File: src/rtl/alu_pkg.sv
// Shared operand/opcode widths and FSM encoding for the ALU scheduler.
package alu_pkg;

  localparam int OPND_W = 2;
  localparam int OPC_W  = 3;

  typedef enum logic [1:0] {
    IDLE = 2'd0,
    EXEC = 2'd1,
    WAIT = 2'd2,
    RESP = 2'd3
  } state_e;

endpackage

File: src/rtl/rr_arb2.sv
// Stateless two-way round-robin grant; the caller owns the last-grant pointer.
module rr_arb2 (
  input  logic valid0,
  input  logic valid1,
  input  logic last,
  output logic gnt0,
  output logic gnt1
);

  // last=1 means requester 1 was granted most recently, so requester 0 wins a tie.
  assign gnt0 = valid0 & (~valid1 | last);
  assign gnt1 = valid1 & (~valid0 | ~last);

endmodule

File: src/rtl/alu_sched.sv
// Time-shares one external 2-bit ALU between two requesters with round-robin
// arbitration and a fixed response latency of ALU_LAT+2 edges after acceptance.
module alu_sched
  import alu_pkg::*;
#(
  parameter int ALU_LAT = 1
) (
  input  logic              clk,
  input  logic              rst,
  input  logic              req0_valid,
  input  logic              req1_valid,
  output logic              req0_ready,
  output logic              req1_ready,
  input  logic [OPND_W-1:0] req0_a,
  input  logic [OPND_W-1:0] req0_b,
  input  logic [OPND_W-1:0] req1_a,
  input  logic [OPND_W-1:0] req1_b,
  input  logic [OPC_W-1:0]  req0_p,
  input  logic [OPC_W-1:0]  req1_p,
  output logic              rsp0_valid,
  output logic              rsp1_valid,
  output logic [OPND_W-1:0] rsp_c,
  output logic [OPND_W-1:0] alu_a,
  output logic [OPND_W-1:0] alu_b,
  output logic [OPC_W-1:0]  alu_p,
  input  logic [OPND_W-1:0] alu_c,
  output logic              busy,
  output logic [7:0]        op_count
);

  state_e              state_q, state_d;
  logic                last_q, last_d;
  logic                win_q, win_d;
  logic [OPND_W-1:0]   aluA_q, aluA_d;
  logic [OPND_W-1:0]   aluB_q, aluB_d;
  logic [OPC_W-1:0]    aluP_q, aluP_d;
  logic [2:0]          cnt_q, cnt_d;
  logic [OPND_W-1:0]   rspC_q, rspC_d;
  logic                rsp0_q, rsp0_d;
  logic                rsp1_q, rsp1_d;
  logic [7:0]          opCount_q, opCount_d;
  logic                gnt0, gnt1;

  rr_arb2 u_arb (
    .valid0 (req0_valid),
    .valid1 (req1_valid),
    .last   (last_q),
    .gnt0   (gnt0),
    .gnt1   (gnt1)
  );

  assign req0_ready = ~rst & (state_q == IDLE) & gnt0;
  assign req1_ready = ~rst & (state_q == IDLE) & gnt1;

  // The response strobe and count update are registered out of RESP, which
  // places the strobe in the first IDLE cycle and gives the ALU_LAT+2 latency.
  always_comb begin
    state_d   = state_q;
    last_d    = last_q;
    win_d     = win_q;
    aluA_d    = aluA_q;
    aluB_d    = aluB_q;
    aluP_d    = aluP_q;
    cnt_d     = cnt_q;
    rspC_d    = rspC_q;
    rsp0_d    = 1'b0;
    rsp1_d    = 1'b0;
    opCount_d = opCount_q;
    case (state_q)
      IDLE: begin
        if (req0_ready || req1_ready) begin
          state_d = EXEC;
          win_d   = req1_ready;
          last_d  = req1_ready;
          aluA_d  = req1_ready ? req1_a : req0_a;
          aluB_d  = req1_ready ? req1_b : req0_b;
          aluP_d  = req1_ready ? req1_p : req0_p;
        end
      end
      EXEC: begin
        cnt_d   = 3'(ALU_LAT - 1);
        state_d = WAIT;
      end
      WAIT: begin
        if (cnt_q == 3'd0) begin
          rspC_d  = alu_c;
          state_d = RESP;
        end else begin
          cnt_d = cnt_q - 3'd1;
        end
      end
      RESP: begin
        rsp0_d    = ~win_q;
        rsp1_d    = win_q;
        opCount_d = opCount_q + 8'd1;
        state_d   = IDLE;
      end
      default: state_d = IDLE;
    endcase
  end

  always_ff @(posedge clk or posedge rst) begin
    if (rst) begin
      state_q   <= IDLE;
      last_q    <= 1'b1;
      win_q     <= 1'b0;
      aluA_q    <= '0;
      aluB_q    <= '0;
      aluP_q    <= '0;
      cnt_q     <= 3'd0;
      rspC_q    <= '0;
      rsp0_q    <= 1'b0;
      rsp1_q    <= 1'b0;
      opCount_q <= 8'd0;
    end else begin
      state_q   <= state_d;
      last_q    <= last_d;
      win_q     <= win_d;
      aluA_q    <= aluA_d;
      aluB_q    <= aluB_d;
      aluP_q    <= aluP_d;
      cnt_q     <= cnt_d;
      rspC_q    <= rspC_d;
      rsp0_q    <= rsp0_d;
      rsp1_q    <= rsp1_d;
      opCount_q <= opCount_d;
    end
  end

  assign alu_a      = aluA_q;
  assign alu_b      = aluB_q;
  assign alu_p      = aluP_q;
  assign rsp_c      = rspC_q;
  assign rsp0_valid = rsp0_q;
  assign rsp1_valid = rsp1_q;
  assign op_count   = opCount_q;
  assign busy       = (state_q != IDLE);

endmodule

File: config.mk
export PLATFORM = asap7
export DESIGN_NAME = alu_sched
export DESIGN_NICKNAME = d
export VERILOG_FILES = /design/src/rtl/alu_pkg.sv /design/src/rtl/rr_arb2.sv /design/src/rtl/alu_sched.sv
export SDC_FILE = /design/constraint.sdc
export NUM_CORES = 1
export LEC_CHECK = 0
export BUFFER_PORTS_ARGS = -buffer_cell BUFx3_ASAP7_75t_R
export CAP_MARGIN = 10
export CORE_UTILIZATION = 45
export CORNER = BC
export CTS_BUF_LIST = BUFx2_ASAP7_75t_R BUFx4_ASAP7_75t_R BUFx8_ASAP7_75t_R
export CTS_CLUSTER_SIZE = 20
export DETAILED_ROUTE_END_ITERATION = 10
export GPL_TIMING_DRIVEN = 0
export HOLD_SLACK_MARGIN = 12.0
export PLACE_DENSITY = 0.77
export SYNTH_ARGS = -nofsm -noshare
export SYNTH_HDL_FRONTEND = slang
export SYNTH_SLANG_ARGS = --single-unit
File: constraint.sdc
# times in ps, capacitances in fF
create_clock -name clk -period 334 [get_ports clk]
set_input_delay 66.8 -clock clk [delete_from_list [all_inputs] [get_ports clk]]
set_output_delay 66.8 -clock clk [all_outputs]
set_load 0.5 [all_outputs]
### Yosys cells after proc, flatten, opt, wreduce, memory -nomap -nowiden

Index checks and enable logic that the tools add are counted.
Widths: inputs -> output; s select.

* register bits: 26
* bits of input ports: 20
* output and inout bits: 22
* logic and storage cells: 50

* $add $sub $neg: 2
* equal/unequal tests: 6
* muxes and demuxes: 10
* bitwise gates (word level): 12
* reduce and logical (&&, ||, !) cells: 9

Operators by type and width (count)
* $add 8x1->8 const B: 1
* $mux 2: 4
* $pmux 2 s4: 1
* $reduce_and 2->1: 4
* $mux 3: 2
* $pmux 3 s2: 1
* $and 1x1->1: 5
* $not 1->1: 5
* $eq 2x2->1 const B: 2
* $ne 2x2->1 const B: 2
* $reduce_bool 2->1: 2
* $logic_not 3->1: 1
* $sub 3x1->3 const B: 1
* $eq 2x1->1 const B: 1
* $logic_not 2->1: 1
* $mux 1: 2
* $ne 2x1->1 const B: 1
* $or 1x1->1: 2
* $logic_or 1x1->1: 1

### Logic depth before layout (Yosys ltp)

Gate-level depths: netlist (run 1).

* depth after elaboration: 7
* mapped depth: 6
* depth with buffers taken out: 4

### Hierarchy

A second synthesis (run 1) with hierarchy kept.

* cell total of the unflattened synthesis: 125
* area total of the unflattened synthesis: 19.041 µm²

By module, submodules not included
* alu_sched: instances 1, cells an instance 122, area an instance 18.764 µm², seq. area each 9.856 µm²
* rr_arb2: instances 1, cells an instance 3, area an instance 0.277 µm², seq. area each 0.000 µm²

### Worst setup path after synthesis (run 1)

OpenSTA, ideal clock, no wires.

* path kind: input-to-output
* start point: input port req0_valid
* end point: output port req1_ready
* arrival time: 148.2 ps
* data required time: 267.2 ps
* slack: 119.0 ps
* cell stages on the path: 5
* path through: INVx1 > OAI21x1 > BUFx2 > OR2x2 > INVx1

* longest elaborated chain between the ends: 4

RTL lines
* from (decl): line alu_sched.sv:10 `input logic req0_valid,`
* $not 1->1: line rr_arb2.sv:12 `assign gnt1 = valid1 & (~valid0 | ~last);`
* $or 1x1->1: line rr_arb2.sv:12
* $and 1x1->1: line rr_arb2.sv:12
* $and 1x1->1: line alu_sched.sv:53 `assign req1_ready = ~rst & (state_q == IDLE) & gnt1;`
* to (decl): line alu_sched.sv:13 `output logic req1_ready,`

Every way passes these cells.

### Worst setup path in the final report (run 1)

* start point: register state_q[0]
* end point: output port req1_ready

* longest elaborated chain between the ends: 3

RTL lines
* from (decl): line alu_sched.sv:31 `state_e state_q, state_d;`
* from (signal assigned): line alu_sched.sv:116 `state_q <= state_d;`
* $logic_not 2->1: line alu_sched.sv:53
* $and 1x1->1 (2 in series): line alu_sched.sv:53

Every way passes these cells.

==> results of run 1 <==
==> logic make-up after synthesis <==
| kind of cell | count (synthesis) | share of synthesized area [%] |
|---|---|---|
| AOI/OAI and AO/OA | 34 | 21.3 |
| xor gates and xnor gates | 8 | 6.72 |
| buffers and inverters | 38 | 10.4 |
| DFF | 26 | 50.5 |
| other | 1 | 0.224 |
| and+or+nand+nor | 23 | 10.9 |
==> layout by cell type, fill, tap and decap left out, drive strengths merged <==
cell       instances
AND2               2
AND4               1
AO21               2
AO32               1
AOI211             1
AOI22              7
BUF               49
DFFASRHQN         26
INV               33
NAND2              6
NOR2               2
OA21               3
OA211              8
OAI21             11
OAI22              1
OR2                4
OR3                5
OR4                3
TIEHI             26
XNOR2              7
XOR2               1
==> cell type report <==
cell class	count	area share, %
multi-input combinational	65	29.4
tap	48	5.42
inverter	33	5.59
sequential	26	38.2
tie	26	4.40
clock buffer	3	0.847
buffer	5	2.26
timing repair buffer	41	13.9
==> sequential cells by signal, summed over array words and instances (netlist names) <==
register,flops
alu_a,2
alu_b,2
alu_p,3
cnt_q,3
last_q,1
op_count,8
rsp0_valid,1
rsp1_valid,1
rsp_c,2
state_q,2
win_q,1
==> power groups by stage <==
stage	registers [W]	logic (W)	clock network [W]
6_report	0.000209	0.000253	0.0000454
4_1_cts	0.000210	0.000255	0.0000458
2_1_floorplan	0.000208	0.000174	0
5_1_grt	0.000213	0.000265	0.0000489
3_3_place_gp	0.000212	0.000250	0
3_5_place_dp	0.000213	0.000254	0
==> critical path, stage by stage, from the launching register on <==
cell	delay [ps]
DFFASRHQNx1_ASAP7_75t_R	46
BUFx6f_ASAP7_75t_R	19
NAND2x1_ASAP7_75t_R	18
OR2x2_ASAP7_75t_R	20
BUFx6f_ASAP7_75t_R	16
OR2x2_ASAP7_75t_R	21
INVx1_ASAP7_75t_R	7
BUFx3_ASAP7_75t_R	12
==> final timing paths <==
kind,end,start,depth (start not counted)
min reg2reg,alu_p[0],alu_p[0],1
min in group asynchronous,alu_p[1],rst,2
max in group asynchronous,last_q,rst,2
min,alu_b[0],req0_b[0],3
max reg2reg,op_count[7],state_q[1],5
max,req1_ready,state_q[0],7
==> per-stage QoR <==
| step | total power (W) | hold WS (ps) | area, sq um | worst slack, ps |
|---|---|---|---|---|
| CTS | 0.000511 | 36.5 | 25.8 | 66.6 |
| finish | 0.000507 | 36.7 | 25.8 | 67.7 |
| detailed placement | 0.000468 | 38.9 | 25.6 | 86.5 |
| global placement | 0.000461 | 38.4 | 25.6 | 88.0 |
| floorplan | 0.000382 | 37.2 | 20.6 | 119 |
| global route | 0.000527 | 35.1 | 25.8 | 58.4 |
==> routing by layer <==
metal	vias to the layer above	track usage, %	wire length (um)
M7	-	0	0
M6	0	0	0
M5	0	1.84	10
M4	13	3.07	38
M3	84	13.2	180
M2	738	12.8	123
M1	526	-	-
==> flow_summary.rst, run 1 <==
.. list-table::
   :header-rows: 1

   * - Metric
     - Value
   * - Worst endpoint data arrival time
     - 200 ps
   * - Static power due to leakage
     - 12.8 nW
   * - GRT Resource Usage Total
     - 6.35%
   * - Unrepaired setup endpoints after global routing
     - false
   * - Clock tree from TritonCTS
     - built
   * - Filler cell count
     - 236
   * - Overall die width
     - 8.59 um
   * - Number of distinct library cells after synthesis
     - 24
   * - Share of total power in sequential cells
     - 41.3%
   * - Combined area of all synthesized cells
     - 19.5 sq um
   * - Critical path class
     - reg2out
   * - Count of vias placed by the detailed router
     - 1,361
   * - Standard-cell row count
     - 24
   * - Leading post-synthesis cells by instance count
     - 33 x INVx1_ASAP7_75t_R, 26 x DFFASRHQNx1_ASAP7_75t_R, 11 x OAI21x1_ASAP7_75t_R
   * - Final Routed Wirelength
     - 352 um
   * - Switching component of the power
     - 0.000181 W
   * - Remaining global-route overflow
     - 0
   * - Biggest area consumer among synthesized cells
     - DFFASRHQNx1_ASAP7_75t_R
   * - Final standard cell utilization of the core
     - 61.0%
   * - Cells after synthesis
     - 130
   * - Synthesis-stage register bit count
     - 26
   * - First-pass iteration count of the detailed router
     - 2
   * - Starting utilization of the core area
     - 46.1%
   * - Synth async-reset ratio
     - 100%
   * - Die area
     - 73.7 sq um
   * - Per-cell via count in the routed design
     - 5.51
   * - Sequential element share of the synthesized area
     - 50.5%
   * - Area taken by flip-flops and latches
     - 9.86 sq um
   * - Top post-synthesis cells by area
     - DFFASRHQNx1_ASAP7_75t_R 50%, INVx1_ASAP7_75t_R 7.4%, OAI21x1_ASAP7_75t_R 6.6%
   * - Insertion delay to the later sink of the worst-skew pair
     - 36 ps
   * - Maximum number of pins on one net before global-route repair
     - 27
   * - Quantity of hold-fixing buffers added after cts
     - 0
   * - Floorplan die height
     - 8.59 um
   * - CTS H-Tree Depth
     - 1
   * - Total of cells resized after clock tree synthesis
     - 0
   * - Portion of total power attributed to the clock network
     - 8.9%
   * - Remaining DRCs
     - 0
   * - Comb pwr share
     - 49.8%
   * - Final-report hold violation count
     - 0
   * - Max Clock Skew
     - 2.80 ps
   * - Warnings from Yosys
     - 1
   * - Routability Congestion
     - 0.491
   * - Achievable Freq
     - 3750 MHz
   * - Endpoint required time on the critical path
     - 267 ps
   * - Clock-pin transition on the worst setup and hold timing paths
     - 29 ps
   * - Transition time of the tightest slew-check pin
     - 160 ps
   * - Critical path peak fanout
     - 10
   * - Flop2flop setup slack
     - 144 ps
   * - I/O pin count
     - 42
   * - Area of the core region
     - 42.3 sq um
   * - Fraction of layout instances using a drive strength above 1
     - 36.7%
   * - Cell internal pwr
     - 0.000326 W
   * - Startpoint Class
     - register
   * - Post-Route Setup TNS
     - 0 ps
   * - Relative area change from synthesis to final layout
     - 32.3%
   * - Number of clock sinks
     - 26
   * - P per Cell Area
     - 19,600 mW/mm^2
   * - Most common cell in the synthesized netlist
     - INVx1_ASAP7_75t_R
   * - Number of buffers added for setup after CTS
     - 0
   * - Final max-slew violation count
     - 0
   * - Number of global-route vias before repair
     - 1,405
   * - Final Net Count
     - 221
   * - Status
     - finished clean
   * - DRT iter0 DRCs
     - 44
   * - Max-capacitance violation count
     - 0
   * - Total setup violations reported at the end of the flow
     - 0
   * - Clk buf depth
     - 2
   * - Number of port buffers
     - 41
   * - CTS root buffer
     - BUFx2_ASAP7_75t_R
   * - Instance count after placement with tap cells included
     - 244
   * - Fin cells
     - 247
   * - Kind of capture point of the worst setup path
     - primary output
   * - Combined area of the multi-input logic cells
     - 7.60 sq um
   * - Slew Limit Headroom
     - 50.1%
   * - Proportion of netlist area held by the largest area contributor
     - 50.5%
   * - Detailed placer's ending HPWL
     - 292 um
   * - Worst VDD drop
     - 3060 uV
   * - Switching Share
     - 35.8%
   * - Final Cycle Share
     - 79.7%
   * - Routed len/inst
     - 1.43 um
   * - Main synth FF type
     - DFFASRHQNx1_ASAP7_75t_R
   * - Global-route wire length before repair
     - 621 um
   * - Number of diodes
     - 0
   * - Kind of path behind the tightest hold check
     - in2reg
   * - Number of nets with antenna violations after detailed routing
     - 0
   * - Clock buffer count from CTS
     - 3
   * - Post-synthesis average cell area
     - 0.150 sq um
   * - Minimum clock period
     - 266 ps
(Power assumes the default switching activity.)
==> run 2, diff against run 1 <==
PLACE_DENSITY = 0.8   (was 0.77)
clock period = 245 ps   (was 334 ps; I/O delays follow)
==> run 2 against run 1 <==
  * Critical path depth unchanged
  * Die area unchanged
  * Count of clock-buffer cells in the layout increased by 1
  * Sequential share of layout area decreased by 0.74 points
  * Register-to-register slack got worse by 97 ps
  * Clock power increased by 82%
  * Non-clock buffer count increased by 2
==> flow_summary.rst, run 2 (synthesized netlist as in run 1, its figures left out) <==
.. list-table::
   :header-rows: 1

   * - Metric
     - Value
   * - Clock-pin transition on the worst setup and hold timing paths
     - 32 ps (was 29 ps)
   * - Filler cell count
     - 227 (was 236)
   * - GRT Resource Usage Total
     - 5.63% (was 6.35%)
   * - Starting utilization of the core area
     - 46.1% (unchanged)
   * - Critical path peak fanout
     - 10 (unchanged)
   * - Total setup violations reported at the end of the flow
     - 0 (unchanged)
   * - Number of global-route vias before repair
     - 1,266 (was 1,405)
   * - Most common library cell in the layout ignoring fill and taps
     - BUFx3_ASAP7_75t_R (unchanged)
   * - Static power due to leakage
     - 13.4 nW (was 12.8 nW)
   * - Overall die width
     - 8.59 um (unchanged)
   * - Clock buffer count from CTS
     - 3 (unchanged)
   * - Final max-slew violation count
     - 0 (unchanged)
   * - Total M3 wirelength after detailed routing
     - 158 um (was 180 um)
   * - Final Routed Wirelength
     - 328 um (was 352 um)
   * - Final Net Count
     - 223 (was 221)
   * - Remaining DRCs
     - 0 (unchanged)
   * - Routed len/inst
     - 1.31 um (was 1.43 um)
   * - Unrepaired setup endpoints after global routing
     - true (was false)
   * - Achievable Freq
     - 4200 MHz
   * - Worst VDD drop
     - 4090 uV (was 3060 uV)
   * - Quantity of hold-fixing buffers added after cts
     - 0 (unchanged)
   * - Maximum number of pins on one net before global-route repair
     - 27 (unchanged)
   * - Critical path class
     - reg2out (unchanged)
   * - Transition time of the tightest slew-check pin
     - 164 ps (was 160 ps)
   * - Area of the core region
     - 42.3 sq um (unchanged)
   * - Insertion delay to the later sink of the worst-skew pair
     - 37 ps (was 36 ps)
   * - Status
     - finished clean (unchanged)
   * - CTS root buffer
     - BUFx2_ASAP7_75t_R (unchanged)
   * - Total Power Consumption
     - 0.000724 W (was 0.000507 W)
   * - Endpoint required time on the critical path
     - 196 ps (was 267 ps)
   * - Largest register FFs
     - 8 (unchanged)
   * - Routed wl M4
     - 39 um (was 38 um)
   * - Number of diodes
     - 0 (unchanged)
   * - CP most frequent cell
     - BUFx6f_ASAP7_75t_R
   * - Max stage delay on crit path
     - 46 ps (about the same)
   * - Remaining global-route overflow
     - 0 (unchanged)
   * - Minimum clock period
     - 238 ps
   * - Count of vias placed by the detailed router
     - 1,338 (was 1,361)
   * - CTS H-Tree Depth
     - 1 (unchanged)
   * - I/O pin count
     - 42 (unchanged)
   * - Kind of path behind the tightest hold check
     - in2reg (unchanged)
   * - First-pass iteration count of the detailed router
     - 3 (was 2)
   * - Number of nets with antenna violations after detailed routing
     - 0 (unchanged)
   * - Per-cell via count in the routed design
     - 5.35 (was 5.51)
   * - Number of clock sinks
     - 26 (unchanged)
   * - Final-report hold violation count
     - 0 (unchanged)
   * - Floorplan die height
     - 8.59 um (unchanged)
   * - Detailed placer's ending HPWL
     - 263 um (was 292 um)
   * - P per Cell Area
     - 27,500 mW/mm^2 (was 19,600 mW/mm^2)
   * - Die area
     - 73.7 sq um (unchanged)
   * - Startpoint Class
     - register (unchanged)
   * - Slew Limit Headroom
     - 48.7% (was 50.1%)
   * - Highest-delay cell along the critical path
     - DFFASRHQNx1_ASAP7_75t_R (unchanged)
   * - M2 Routed Length
     - 116 um (was 123 um)
   * - Relative area change from synthesis to final layout
     - 34.9% (was 32.3%)
   * - Max Clock Skew
     - 3.58 ps (was 2.80 ps)
   * - Number of port buffers
     - 41 (unchanged)
   * - Clock tree from TritonCTS
     - built (unchanged)
   * - Global-route wire length before repair
     - 547 um (was 621 um)
   * - Final Cycle Share
     - 97.1%
   * - Routability Congestion
     - 0.506 (was 0.491)
   * - Standard-cell row count
     - 24 (unchanged)
   * - Fraction of layout instances using a drive strength above 1
     - 38.1% (was 36.7%)
   * - Commonest cells after routing, fill and taps aside
     - 44 x BUFx3_ASAP7_75t_R, 33 x INVx1_ASAP7_75t_R, 26 x DFFASRHQNx1_ASAP7_75t_R, 26 x TIEHIx1_ASAP7_75t_R, 11 x OAI21x1_ASAP7_75t_R (was 41 x BUFx3_ASAP7_75t_R, 33 x INVx1_ASAP7_75t_R, 26 x DFFASRHQNx1_ASAP7_75t_R, 26 x TIEHIx1_ASAP7_75t_R, 11 x OAI21x1_ASAP7_75t_R)
   * - Worst endpoint data arrival time
     - 189 ps (was 200 ps)
   * - Kind of capture point of the worst setup path
     - primary output (unchanged)
   * - Max-capacitance violation count
     - 0 (unchanged)
   * - DRT iter0 DRCs
     - 42 (was 44)
   * - Minimum hold slack
     - 17.4 ps (was 36.7 ps)
   * - Clk buf depth
     - 2 (unchanged)
   * - Post-Route Setup TNS
     - 0 ps (unchanged)
   * - Worst-path cell chain
     - BUFx6f, NAND2x2, OR2x2, BUFx6f, OR2x6, INVx1, BUFx3 (was BUFx6f, NAND2x1, OR2x2, BUFx6f, OR2x2, INVx1, BUFx3)
==> run 2: cell count changes in the layout (fill, tap and decap cells not counted) <==
cell	before	now
OR2x2_ASAP7_75t_R	4	3
NAND2x1_ASAP7_75t_R	5	4
BUFx2_ASAP7_75t_R	5	4
BUFx3_ASAP7_75t_R	41	44
OR2x6_ASAP7_75t_R	0	1
NAND2x2_ASAP7_75t_R	1	2
BUFx8_ASAP7_75t_R	0	1
==> run 2: final cells by class <==
type | count | area, sq um | share of cell area [%]
clock buffer | 4 | 0.394 | 1.50
multi-input combinational | 65 | 7.74 | 29.4
timing repair buffer | 43 | 3.76 | 14.3
tie | 26 | 1.14 | 4.32
tap | 48 | 1.40 | 5.32
sequential | 26 | 9.86 | 37.4
inverter | 33 | 1.44 | 5.48
buffer | 5 | 0.598 | 2.27
==> run 2: metrics by stage <==
step                      utilization [%]  cell area [sq um]  worst slack, ps  std cells
after global routing                 62.2               26.3           -0.270        250
after global placement               60.5               25.6             33.2        244
after CTS                            61.5               26.1             1.78        248
after floorplan                         -               20.6             62.2        155
after detailed placement             60.5               25.6             33.2        244
final                                62.2               26.3             7.17        250
==> run 2: path summary, 6_finish.rpt <==
path / start / to / slack (ps) / depth (start not counted)
max in group asynchronous: rst / last_q / 142 / 2
hold reg to reg: alu_b[0] / alu_b[0] / 38 / 1
hold / removal: req0_p[0] / alu_p[0] / 17 / 3
setup / recovery: state_q[0] / req1_ready / 7 / 7
setup reg to reg: state_q[1] / op_count[7] / 47 / 5
min in group asynchronous: rst / alu_a[0] / 47 / 2
==> run 2: what timing repair did <==
item / in CTS / in global routing
setup buffers: 0 / 2
gates resized for setup: 1 / 2
pin swaps: 0 / 1
endpoints found under the setup margin: 2 / 2
==> run 2: worst max-delay path: cells and delay by family (launching register included) <==
kind | cells | cell delay (ps)
buffers and inverters | 4 | 52
AND/OR/NAND/NOR | 3 | 51
flip-flops | 1 | 46
==> run 2: report_power, final <==
part | total [W] | internal (W) | switching (W)
Clock | 0.0000826 | 0.0000352 | 0.0000474
Sequential | 0.000285 | 0.000233 | 0.0000523
Combinational | 0.000356 | 0.000205 | 0.000151
==> run 2: routing by layer <==
layer | GRT usage [%] | vias to the layer above | share of wire, %
M6 | 0 | 0 | 0
M2 | 11.4 | 703 | 35
M1 | - | 532 | -
M3 | 10.6 | 84 | 48
M5 | 2.53 | 0 | 4.0
M4 | 3.24 | 19 | 12
M7 | 0 | - | 0
